===== config.mk =====
export PLATFORM = ihp-sg13g2
export DESIGN_NAME = dds_dac_spi_driver
export DESIGN_NICKNAME = d
export VERILOG_FILES = /design/src/rtl/dds_pkg.sv /design/src/rtl/dds_tick_counter.sv /design/src/rtl/dds_dac_spi_driver.sv
export SDC_FILE = /design/constraint.sdc
export NUM_CORES = 1
export LEC_CHECK = 0
export ABC_CLOCK_PERIOD_IN_PS = 1400
export BUFFER_PORTS_ARGS = -buffer_cell sg13g2_buf_2
export CORE_MARGIN = 20
export CORE_UTILIZATION = 35
export DETAILED_ROUTE_END_ITERATION = 12
export PLACE_DENSITY = 0.57
export SLEW_MARGIN = 20
export SYNTH_ARGS = -nofsm -noshare
export SYNTH_HDL_FRONTEND = slang
export SYNTH_SLANG_ARGS = --single-unit
export TNS_END_PERCENT = 50

===== constraint.sdc =====
create_clock -name CLK -period 1.4 [get_ports CLK]
set_input_delay 0.42 -clock CLK [delete_from_list [all_inputs] [get_ports CLK]]
set_output_delay 0.42 -clock CLK [all_outputs]
set_load 0.05 [all_outputs]

===== src/rtl/dds_pkg.sv =====
// Shared definitions for the DDS output path: sample width, serial frame
// geometry and the DAC driver state encoding.
package dds_pkg;

  localparam int DDS_DATA_W = 8;

  typedef enum logic [2:0] {
    ST_IDLE  = 3'd0,
    ST_LEAD  = 3'd1,
    ST_HIGH  = 3'd2,
    ST_LOW   = 3'd3,
    ST_TRAIL = 3'd4,
    ST_GAP   = 3'd5
  } dds_state_e;

  function automatic int frame_bits(input int data_w, input int pad_bits);
    return data_w + pad_bits;
  endfunction

  function automatic int max_int(input int a, input int b);
    return (a > b) ? a : b;
  endfunction

endpackage


===== src/rtl/dds_tick_counter.sv =====
// Restartable up-counter that flags the last cycle of a programmable-length
// interval; used for both the SCLK half-period and the inter-frame gap.
module dds_tick_counter #(
  parameter int CNT_W = 3
) (
  input  logic             CLK,
  input  logic             Rst,
  input  logic             Restart,
  input  logic [CNT_W-1:0] Len,
  output logic             Tick
);

  logic [CNT_W-1:0] cnt_r;
  logic             tick_s;

  // Tick marks the final count of the current interval.
  always_comb begin
    tick_s = (cnt_r == (Len - CNT_W'(1)));
  end

  // Count up, wrapping to zero on tick or when the owner restarts the interval.
  always_ff @(posedge CLK) begin
    if (Rst) begin
      cnt_r <= '0;
    end else if (Restart || tick_s) begin
      cnt_r <= '0;
    end else begin
      cnt_r <= cnt_r + CNT_W'(1);
    end
  end

  assign Tick = tick_s;

endmodule


===== src/rtl/dds_dac_spi_driver.sv =====
// Serialises one wave-selector sample per frame into a TLC5615-style DAC,
// MSB first with zero padding, all outputs registered.
module dds_dac_spi_driver
  import dds_pkg::*;
#(
  parameter int DATA_W     = DDS_DATA_W,
  parameter int PAD_BITS   = 4,
  parameter int HALF_DIV   = 2,
  parameter int GAP_CYCLES = 4
) (
  input  logic              CLK,
  input  logic              Rst,
  input  logic              En,
  input  logic [DATA_W-1:0] Wave_Data,
  output logic              DAC_CS_N,
  output logic              DAC_SCLK,
  output logic              DAC_DIN,
  output logic              Busy,
  output logic              Frame_Done
);

  localparam int FRAME_BITS = frame_bits(DATA_W, PAD_BITS);
  localparam int BIT_W      = (FRAME_BITS > 1) ? $clog2(FRAME_BITS) : 1;
  localparam int CNT_W      = $clog2(max_int(HALF_DIV, GAP_CYCLES)) + 1;

  dds_state_e            state_r;
  logic [FRAME_BITS-1:0] shreg_r;
  logic [BIT_W-1:0]      bit_cnt_r;
  logic                  cs_n_r;
  logic                  sclk_r;
  logic                  din_r;
  logic                  busy_r;
  logic                  done_r;
  logic [CNT_W-1:0]      len_s;
  logic                  restart_s;
  logic                  tick_s;

  // The shared counter times the gap in GAP and a half-period everywhere else;
  // holding it in restart while idle gives LEAD a full-length first interval.
  always_comb begin
    if (state_r == ST_GAP) begin
      len_s = CNT_W'(GAP_CYCLES);
    end else begin
      len_s = CNT_W'(HALF_DIV);
    end
    restart_s = (state_r == ST_IDLE);
  end

  dds_tick_counter #(
    .CNT_W (CNT_W)
  ) u_tick (
    .CLK     (CLK),
    .Rst     (Rst),
    .Restart (restart_s),
    .Len     (len_s),
    .Tick    (tick_s)
  );

  // Frame sequencer with registered serial-port outputs.
  always_ff @(posedge CLK) begin
    if (Rst) begin
      state_r   <= ST_IDLE;
      shreg_r   <= '0;
      bit_cnt_r <= '0;
      cs_n_r    <= 1'b1;
      sclk_r    <= 1'b0;
      din_r     <= 1'b0;
      busy_r    <= 1'b0;
      done_r    <= 1'b0;
    end else begin
      done_r <= 1'b0;
      case (state_r)
        ST_IDLE: begin
          if (En) begin
            shreg_r   <= {Wave_Data, {PAD_BITS{1'b0}}};
            bit_cnt_r <= '0;
            cs_n_r    <= 1'b0;
            din_r     <= Wave_Data[DATA_W-1];
            busy_r    <= 1'b1;
            state_r   <= ST_LEAD;
          end
        end
        ST_LEAD: begin
          if (tick_s) begin
            sclk_r  <= 1'b1;
            state_r <= ST_HIGH;
          end
        end
        ST_HIGH: begin
          if (tick_s) begin
            sclk_r <= 1'b0;
            if (bit_cnt_r == BIT_W'(FRAME_BITS - 1)) begin
              state_r <= ST_TRAIL;
            end else begin
              shreg_r   <= shreg_r << 1;
              din_r     <= shreg_r[FRAME_BITS-2];
              bit_cnt_r <= bit_cnt_r + BIT_W'(1);
              state_r   <= ST_LOW;
            end
          end
        end
        ST_LOW: begin
          if (tick_s) begin
            sclk_r  <= 1'b1;
            state_r <= ST_HIGH;
          end
        end
        ST_TRAIL: begin
          if (tick_s) begin
            cs_n_r  <= 1'b1;
            din_r   <= 1'b0;
            done_r  <= 1'b1;
            state_r <= ST_GAP;
          end
        end
        ST_GAP: begin
          if (tick_s) begin
            busy_r  <= 1'b0;
            state_r <= ST_IDLE;
          end
        end
        default: begin
          state_r <= ST_IDLE;
          cs_n_r  <= 1'b1;
          sclk_r  <= 1'b0;
          din_r   <= 1'b0;
          busy_r  <= 1'b0;
        end
      endcase
    end
  end

  assign DAC_CS_N   = cs_n_r;
  assign DAC_SCLK   = sclk_r;
  assign DAC_DIN    = din_r;
  assign Busy       = busy_r;
  assign Frame_Done = done_r;

endmodule

Word-level counts from Yosys, hierarchy flattened
Cells that the tools add are included.
Widths: inputs -> output; s select.
- register bits after elaboration: 26
- word-level logic and storage cells: 74
- memories: 0
- memory bits (read-only): 0
- input port bits: 11
- RAM bits: 0
- latch bits: 0
- output and inout port bits: 5
- add/subtract/negate cells: 3
- equal/unequal tests: 13
- reductions and logical operators: 16
- multiplexer cells: 28
- bitwise operators: 5
- shifts and indexed selects: 0
- divide/modulo/power cells: 0
- $mul: 0
- $lt $le $gt $ge: 0
- operators by type and width (operator ; count):
    $mux 11 ; 3
    $pmux 11 s2 ; 1
    $mux 3 ; 7
    $pmux 3 s5 ; 1
    $mux 4 ; 3
    $reduce_and 5->1 ; 2
    $pmux 1 s3 ; 3
    $reduce_and 3->1 ; 3
    $mux 1 ; 8
    $ne 2x1->1 const B ; 4
    $pmux 4 s2 ; 1
    $reduce_or 4->1 ; 2
    $eq 3x2->1 const B ; 2
    $eq 3x3->1 const B ; 2
    $reduce_or 2->1 ; 3
    $reduce_or 3->1 ; 2
    $not 1->1 ; 5
    $add 4x1->4 const B ; 1
    $eq 4x4->1 const B ; 1
    $ne 2x2->1 const B ; 2
    $pmux 1 s4 ; 1
    $reduce_and 4->1 ; 1
    $add 3x1->3 const B ; 1
    $eq 3x1->1 const B ; 1
    5 further kinds ; 5

Longest topological paths before layout
Gate-level depths: netlist (run 1).
- depth after elaboration: 6
- mapped depth: 7
- mapped depth without buffers: 5

Hierarchy
A second synthesis (run 1) with hierarchy kept.
- cells, all modules: 166
- area total of the unflattened synthesis: 2605.4 um2
- modules (own cells, without submodules) (module ; cells an instance ; times used ; area an instance (um2) ; seq. area each (um2)):
    dds_dac_spi_driver ; 145 ; 1 ; 2269.7 ; 930.8
    dds_tick_counter ; 21 ; 1 ; 335.7 ; 147.0

Least setup slack after synthesis (run 1)
Ideal clock, no wire load.
- path kind: register to register
- start: register state_r[1]
- end: register shreg_r[10]
- path buffers: 2
- setup slack: 357 ps
- data arrival time: 918 ps
- cell stages (with the launch flop): 8
- cell sequence: dfrbpq_1 -> buf_8 -> nand3b_1 -> xnor2_1 -> or4_1 -> buf_4 -> a21oi_1 -> nor3_1
- longest elaborated chain between the ends: 6
- elaborated cells between the ends (all ways): 12
- classes of those cells: 1 x add/sub; 6 x eq/ne; 2 x mux; 3 x reduce/logical
- RTL lines (what ; RTL line ; RTL):
    start: declaration ; dds_dac_spi_driver.sv:26 ; dds_state_e state_r;
    start signal: assignment ; dds_dac_spi_driver.sv:62 ; state_r <= ST_IDLE;
    start signal: assignment ; dds_dac_spi_driver.sv:80 ; state_r <= ST_LEAD;
    start signal: assignment ; dds_dac_spi_driver.sv:86 ; state_r <= ST_HIGH;
    $eq 3x3->1 ; dds_dac_spi_driver.sv:41 ; if (state_r == ST_GAP) begin
    $mux 3 ; dds_dac_spi_driver.sv:41 ;
    $sub 3x1->3 ; dds_tick_counter.sv:18 ; tick_s = (cnt_r == (Len - CNT_W'(1)));
    $eq 3x3->1 ; dds_tick_counter.sv:18 ;
    $ne 2x1->1 (no line) ; -- ;
    $reduce_and 4->1 (no line) ; -- ;
    end signal: assignment ; dds_dac_spi_driver.sv:75 ; shreg_r <= {Wave_Data, {PAD_BITS{1'b0}}};
    end signal: assignment ; dds_dac_spi_driver.sv:95 ; shreg_r <= shreg_r << 1;
    end: declaration ; dds_dac_spi_driver.sv:27 ; logic [FRAME_BITS-1:0] shreg_r;
Parallel ways exist; a longest one is shown, timed or not.
A chain may end at the register's enable or synchronous reset.

Final worst setup path (run 1)
- start: register state_r[0]
- end: register shreg_r[9]
Same word-level chain as after synthesis.

==> results of run 1 <==
cells in the mapped netlist, drive strengths merged:
cell	instances	area share (%)
a21oi	20	7.5
tiehi	1	0.30
a21o	1	0.52
buf	11	5.1
a22oi	3	1.3
nand3b	2	1.0
and2	3	1.1
inv	7	1.6
nor4	3	1.8
mux2	7	5.2
nand2	7	2.1
xnor2	3	1.8
nand2b	6	2.7
o21ai	12	4.5
xor2	1	0.60
nand3	8	3.0
nor2b	4	1.5
dfrbpq	22	44
or2	1	0.37
nor3	17	6.3
a221oi	2	1.2
and3	1	0.52
or4	1	0.60
nor2	17	5.1
final timing paths:
kind	start	to	slack (ns)
hold reg to reg	DAC_SCLK	DAC_SCLK	0.31
setup reg to reg	state_r[0]	shreg_r[9]	0.14
setup / recovery	state_r[0]	shreg_r[9]	0.14
hold / removal	DAC_SCLK	DAC_SCLK	0.31
cells in the final DEF, fill, tap and decap left out, drive strengths merged, types with 3 or more instances in the layout:
cell type	Yosys	final
xnor2	3	3
nor2	17	17
tiehi	1	22
buf	11	29
and2	3	3
a21oi	20	20
nor2b	4	4
nor4	3	3
nor3	17	17
nand3	8	8
dfrbpq	22	22
o21ai	12	12
a22oi	3	3
inv	7	9
mux2	7	7
nand2b	6	6
nand2	7	7
state kept, by name, indices dropped and copies added, names as in the netlist:
signal / flops
shreg_r: 7
Busy: 1
DAC_DIN: 1
Frame_Done: 1
DAC_CS_N: 1
bit_cnt_r: 4
state_r: 3
u_tick.cnt_r: 3
DAC_SCLK: 1
power by group:
group,internal [mW],switching [mW]
sequential,1.02,0.0708
combinational,0.217,0.359
clock,0.136,0.147
per-layer routing:
layer   vias to the layer above  part of all wire [%]
Metal1                      639                     -
Metal5                        -                 0.045
Metal2                      529                    50
Metal3                       32                    47
Metal4                        2                   2.7
critical path: stages (launching register included):
cell	delay [ns]
dfrbpq_1	0.26
nand3b_1	0.12
xnor2_1	0.16
nor4_2	0.35
nor3_1	0.10
nor3_1	0.12
final cells by class:
| cell class | instances | area, um2 |
|---|---|---|
| clock buffer | 5 | 72.58 |
| multi-input combinational | 119 | 1185 |
| clock inverter | 2 | 10.89 |
| timing repair buffer | 24 | 203.2 |
| fill | 433 | 3845 |
| inverter | 7 | 38.10 |
| sequential | 22 | 1078 |
| tie | 22 | 159.7 |
logic make-up after synthesis:
kind of cell,after synthesis,synth area share (%)
flops,22,44.30
buf+inv,18,6.712
mux,7,5.220
compound gates,38,14.98
xor+xnor,4,2.386
other cells,1,0.2983
simple gates,70,26.10
per-stage QoR:
step	util [%]	setup slack (ns)	power (mW)	std cells
after floorplan	-	0.3567	1.575	181
final	41.67	0.1422	1.955	201
after detailed placement	40.41	0.1695	1.683	194
after global placement	40.41	0.2076	1.674	194
after global routing	41.67	0.04254	2.064	201
after CTS	41.67	0.1460	1.968	201
==> results.yml, run 1 <==
outcome:
  status: "complete, no violations"
clock_tree:
  cts.clk_slew.worst_paths_ns: 0.05
  cts_buffers: 5
  tritoncts: "done"
  clk_latency_ns: 0.19
  cts.sinks: 22
  post_cts_resized: 0
  cts.path.max_buffers: 2
  clockRootBuffer: "buf_4"
  h-tree-depth: 2
  holdBufCountCts: 0
  cts_setup_buffers: 0
grt:
  grt_pass1_vias: 1180
  antenna_found_initial: 0
  grt-ovfl-total: 0
  grt_max_degree: 9
  grt_use_metal3_pct: 7.195
  grt_pass1_wl_mm: 7.056
  busiest_layer: "Metal2"
  grtUsagemetal4_pct: 0.09225
  grt_use_total_pct: 4.100
  grtUsagemetal2_pct: 9.348
sta:
  timing.final.crit_share_pct: 89.85
  final-hold-violation-count: 0
  timing.fmax_mhz: 795.0
  fanout_violations: 0
  tightest_slew_ns: 0.3505
  skew_ns: 0.005161
  slew_viol_final: 0
  whs_ns: 0.3065
  rsz0062_at_grt: "no"
  post-route-min-period_ns: 1.258
  fin_tns_setup_ns: 0
  relSlewSlack_pct: 86.02
  setup-violations-final: 0
drt:
  ant_nets: 0
  first_pass_iters: 5
  drt_iter0_drc: 91
  post-route-drc-count: 0
  dr_wl_metal3_mm: 2.058
  post_drt_via_cell_ratio: 5.980
  routedWlPerCell_um: 21.94
  metal2Wirelength_mm: 2.227
  route.metal4.wl_um: 120
  routed_wl_mm: 4.410
  num_vias: 1202
floorplan:
  die_x_um: 123.4
  rows: 21
  die_area_um2: 15220
  start_util_pct: 36.91
  core_area_um2: 6592
  tap_cells: 0
  die_h_um: 123.4
  io_pins: 16
flow_run:
  maxCapViolCount: 0
setup_path:
  crit_required_ns: 1.45
  critical_path_arrival_ns: 1.31
  end_kind: "register"
  worstRegToRegCells: 5
  crit_type: "register to register"
  cp-start-kind: "register"
  cp_max_fo: 8
layout:
  fin_area_um2: 2747
  syn2layout_area_growth_pct: 12.90
  drive_gt1_share_pct: 11.94
  nets: 212
  antennaDiodeCount: 0
power:
  ir_drop_uv: 5893
  pwr_density_cell_nw_per_um2: 711.6
  p_leak_nw: 245.9
placement:
  dpl_cell_area_um2: 2664
  hpwl_mm: 3.453
  gp_congestion: 0.5039
  portBuffers: 15
yosys:
  syn_area_um2: 2433
  yosysWarnings: 1
  seq_area_frac_synth_pct: 44.30
  syn_inst: 160
  ys_seq_elements: 22
  synth_area_per_cell_um2: 15.21
  synth_cell_types: 29
worst_hold_path:
  worstHoldPathCells: 2
  min_path_type: "register to register"
Note: power is estimated with default switching activity, not from simulation.
==> inputs of run 2 (changes only) <==
--- a/config.mk
+++ b/config.mk
@@ -10,6 +10,7 @@
 export CORE_MARGIN = 20
 export CORE_UTILIZATION = 35
 export DETAILED_ROUTE_END_ITERATION = 12
+export MAX_ROUTING_LAYER = Metal4
 export PLACE_DENSITY = 0.57
 export SLEW_MARGIN = 20
 export SYNTH_ARGS = -nofsm -noshare
==> results.yml, run 2 (synthesis gave the netlist of run 1 again) <==
layout:
  drive_gt1_share_pct: 11.94
  final.fill_count: 433
  fin_cells: 201
  top_register: "shreg_r"
  register_area_um2: 1078
  multi_input_area_um2: 1185
  final_cell_mix: "22 x dfrbpq_1, 22 x tiehi, 20 x a21oi_1"
  syn2layout_area_growth_pct: 12.90
  nets: 212
  antennaDiodeCount: 0
  top_regs: "shreg_r: 7 flops, bit_cnt_r: 4 flops"
  utilization_pct: 41.67
  fin_area_um2: 2747
  largest_reg_flops: 7
placement:
  hpwl_mm: 3.453
  portBuffers: 15
  place_inst: 194
  gp_congestion: 0.6186
  pre_cts_slack_ns: 0.1695
  dpl_cell_area_um2: 2664
outcome:
  status: "complete, no violations"
setup_path:
  cp_max_fo: 8
  worstRegToRegCells: 5
  crit_required_ns: 1.45
  critical_path_arrival_ns: 1.32
  end_kind: "register"
  cp-start-kind: "register"
  crit_type: "register to register"
  r2r_setup_slack_ns: 0.13
floorplan:
  start_util_pct: 36.91
  io_pins: 16
  rows: 21
  die_h_um: 123.4
  tap_cells: 0
  die_x_um: 123.4
  die_area_um2: 15220
  core_area_um2: 6592
power:
  p_leak_nw: 245.9
  power_mw: 1.953
  pwr_density_cell_nw_per_um2: 711.1
  ir_drop_uv: 5932
sta:
  timing.final.crit_share_pct: 90.38
  skew_ns: 0.003639
  relSlewSlack_pct: 86.02
  whs_ns: 0.3065
  slew_viol_final: 0
  post-route-min-period_ns: 1.265
  fin_tns_setup_ns: 0
  final-hold-violation-count: 0
  rsz0062_at_grt: "no"
  timing.fmax_mhz: 790.3
  tightest_slew_ns: 0.3505
  setup-violations-final: 0
  fanout_violations: 0
  setup_ws_ns: 0.1346
worst_hold_path:
  worstHoldPathCells: 2
  min_path_type: "register to register"
drt:
  num_vias: 1192
  first_pass_iters: 4
  ant_nets: 0
  post_drt_via_cell_ratio: 5.930
  routedWlPerCell_um: 21.94
  drt_iter0_drc: 88
  post-route-drc-count: 0
  routed_wl_mm: 4.410
clock_tree:
  tritoncts: "done"
  holdBufCountCts: 0
  cts.clk_slew.worst_paths_ns: 0.05
  cts_setup_buffers: 0
  cts_buffers: 5
  clockRootBuffer: "buf_4"
  cts.path.max_buffers: 2
  post_cts_resized: 0
  clk_latency_ns: 0.19
  cts.sinks: 22
  h-tree-depth: 2
grt:
  grt_pass1_wl_mm: 7.041
  grt_pass1_vias: 1187
  grt_max_degree: 9
  grt-ovfl-total: 0
  antenna_found_initial: 0
  grt_use_total_pct: 5.712
flow_run:
  maxCapViolCount: 0
==> run 2: metal layers <==
layer   vias up  track usage (%)  wire [um]
Metal2      531            9.379       2248
Metal3       21            7.195       2048
Metal5        -                -          0
Metal1      640                -          -
Metal4        0          0.06150        113
==> run 2: layout make-up <==
type                    count  area share (%)
clock buffers               5           2.642
clock inverters             2          0.3963
inverters                   7           1.387
multi-input cells         119           43.13
flip-flops and latches     22           39.23
tie cells                  22           5.812
repair buffers             24           7.398
==> run 2: path summary, 6_finish.rpt <==
path | start | to
worst min register to register | DAC_SCLK | DAC_SCLK
worst max register to register | state_r[0] | shreg_r[9]
worst min-delay path | DAC_SCLK | DAC_SCLK
worst max-delay path | state_r[0] | shreg_r[9]
==> run 2: where the power goes <==
group          internal, mW  switching, mW  total, mW
clock                 0.136          0.144      0.280
sequential             1.03         0.0716       1.10
combinational         0.217          0.360      0.576
==> run 2: critical path, cell delays in order, from the launching register on <==
cell	delay [ns]
dfrbpq_1	0.27
nand3b_1	0.13
xnor2_1	0.16
nor4_2	0.35
nor3_1	0.10
nor3_1	0.12
==> inputs of run 3 (changes only) <==
--- a/config.mk
+++ b/config.mk
@@ -5,6 +5,7 @@
 export SDC_FILE = /design/constraint.sdc
 export NUM_CORES = 1
 export LEC_CHECK = 0
+export ABC_AREA = 1
 export ABC_CLOCK_PERIOD_IN_PS = 1400
 export BUFFER_PORTS_ARGS = -buffer_cell sg13g2_buf_2
 export CORE_MARGIN = 20
@@ -12,6 +13,7 @@
 export DETAILED_ROUTE_END_ITERATION = 12
 export MAX_ROUTING_LAYER = Metal4
 export PLACE_DENSITY = 0.57
+export SKIP_CTS_REPAIR_TIMING = 1
 export SLEW_MARGIN = 20
 export SYNTH_ARGS = -nofsm -noshare
 export SYNTH_HDL_FRONTEND = slang
==> constraint.sdc (replaced) <==
create_clock -name CLK -period 1.4 [get_ports CLK]
set_input_delay 0.42 -clock CLK [delete_from_list [all_inputs] [get_ports CLK]]
set_output_delay 0.42 -clock CLK [all_outputs]
set_load 0.02 [all_outputs]
==> results.yml, run 3 <==
outcome:
  status: "complete, no violations"
layout:
  final.fill_count: 447
  utilization_pct: 43.37
  top_regs: "shreg_r: 7 flops, bit_cnt_r: 4 flops"
  final_common_cell: "nand3_1"
  final_cell_mix: "23 x nand3_1, 22 x dfrbpq_1, 22 x tiehi, 22 x nand2_1, 21 x nor2_2"
  drive_gt1_share_pct: 29.46
  antennaDiodeCount: 0
  fin_area_um2: 2892
  nets: 235
  top_register: "shreg_r"
  fin_cells: 224
  largest_reg_flops: 7
  syn2layout_area_growth_pct: 16.10
placement:
  dpl_cell_area_um2: 2809
  place_inst: 217
  gp_congestion: 0.5930
  hpwl_mm: 3.350
  portBuffers: 15
yosys:
  synth_cell_types: 23
  synth_compound_area_share_pct: 10.48
  synth-xor-area-share_pct: 0
  synth.area.top_cells: "dfrbpq_1 43%, nor2_2 9.2%, nand3_1 8.4%"
  syn_inst: 176
  syn_area_um2: 2491
  post-synth-top-count-cell: "nand3_1"
  synth-simple-area-share_pct: 38.09
  synthTopCellsByCount: "23 x nand3_1, 22 x dfrbpq_1, 22 x nand2_1, 21 x nor2_2, 17 x a21oi_1"
  ys_seq_elements: 22
  synth_ff_type: "dfrbpq_1"
  netlist.area_leader.share_pct: 43.26
  synth.area.mux_share_pct: 0
  synth_top_cell_by_area: "dfrbpq_1"
  seq_area_frac_synth_pct: 43.26
  yosysWarnings: 1
  synth_comb_area_leader: "simple AND/OR/NAND/NOR gates"
  synth_area_per_cell_um2: 14.15
clock_tree:
  clk_latency_ns: 0.19
  clockRootBuffer: "buf_4"
  cts.sinks: 22
  cts.clk_slew.worst_paths_ns: 0.04
  h-tree-depth: 2
  cts.path.max_buffers: 2
  tritoncts: "done"
  cts_buffers: 5
floorplan:
  core_area_um2: 6668
  tap_cells: 0
  start_util_pct: 37.36
  rows: 21
  die_area_um2: 15470
  die_x_um: 124.4
  io_pins: 16
  die_h_um: 124.4
grt:
  antenna_found_initial: 0
  grt_pass1_wl_mm: 6.890
  grt_pass1_vias: 1265
  grt_max_degree: 9
  grt_use_total_pct: 5.524
  grt-ovfl-total: 0
power:
  p_leak_nw: 242.6
  power_mw: 2.616
  ir_drop_uv: 7236
  pwr_density_cell_nw_per_um2: 904.4
setup_path:
  cp-start-kind: "register"
  critical_path_arrival_ns: 1.31
  worstSetupPathDepth: 9
  crit_type: "register to register"
  crit_buf_inv: 1
  crit_family: "simple AND/OR/NAND/NOR gates"
  worstRegToRegCells: 9
  path_cells: "nand3_1 -> nand2_1 -> nand3_1 -> buf_1 -> a21oi_2 -> nand2_2 -> nand2_1 -> nand2_1 -> nor2b_1"
  crit_required_ns: 1.47
  cp_max_fo: 7
  end_kind: "register"
  path_common_cell: "nand2_1"
  slowest_delay_ns: 0.28
  cp_slowest_cell: "dfrbpq_1"
drt:
  post-route-drc-count: 0
  route.metal4.wl_um: 94
  routed_wl_mm: 4.151
  dr_wl_metal3_mm: 2.055
  metal2Wirelength_mm: 2.001
  routedWlPerCell_um: 18.53
  post_drt_via_cell_ratio: 5.299
  ant_nets: 0
  num_vias: 1187
  drt_iter0_drc: 39
  first_pass_iters: 4
sta:
  tightest_slew_ns: 0.1771
  skew_ns: 0.002285
  post-route-min-period_ns: 1.234
  fin_tns_setup_ns: 0
  slew_viol_final: 0
  timing.final.crit_share_pct: 88.12
  fanout_violations: 0
  final-hold-violation-count: 0
  timing.fmax_mhz: 810.6
  relSlewSlack_pct: 92.94
  rsz0062_at_grt: "no"
  setup-violations-final: 0
flow_run:
  maxCapViolCount: 0
worst_hold_path:
  min_path_type: "register to register"
  worstHoldPathCells: 1
[run 3: logic make-up (layout without fill, tap and decap cells)]
logic type / Yosys count / after routing
simple gates: 103 / 103
compound gates: 27 / 27
buf+inv: 23 / 50
flops: 22 / 22
other cells: 1 / 22
[run 3: worst paths after layout]
check,startpoint,end,slack [ns]
max reg2reg,state_r[0],state_r[2],0.17
max,state_r[0],state_r[2],0.17
min,u_tick.cnt_r[0],u_tick.cnt_r[0],0.28
min reg2reg,u_tick.cnt_r[0],u_tick.cnt_r[0],0.28
[run 3: report_power, final]
part | switching, mW | internal [mW]
Clock | 0.139 | 0.136
Combinational | 0.660 | 0.409
Sequential | 0.125 | 1.15
[run 3: per-layer routing]
| layer | GRT usage (%) | vias to the layer above | share of wire [%] |
|---|---|---|---|
| Metal2 | 8.560 | 511 | 48 |
| Metal3 | 7.265 | 15 | 50 |
| Metal4 | 0.1815 | 0 | 2.3 |
| Metal1 | - | 661 | - |
| Metal5 | - | - | 0 |
[run 3: final cells by class]
type	instances	area, um2	share of cell area (%)
tie cells	22	159.7	5.521
multi-input cells	130	1210	41.84
flip-flops and latches	22	1078	37.26
inverters	18	147.0	5.082
repair buffers	25	214.1	7.403
clock buffers	5	72.58	2.509
clock inverters	2	10.89	0.3764
[run 3: through the flow]
| step | setup slack, ns | hold slack (ns) |
|---|---|---|
| CTS | 0.1692 | 0.2868 |
| detailed placement | 0.1234 | 0.2758 |
| finish | 0.1663 | 0.2797 |
| global placement | 0.1465 | 0.2654 |
| floorplan | 0.3311 | 0.2452 |
| global route | 0.001099 | 0.2972 |
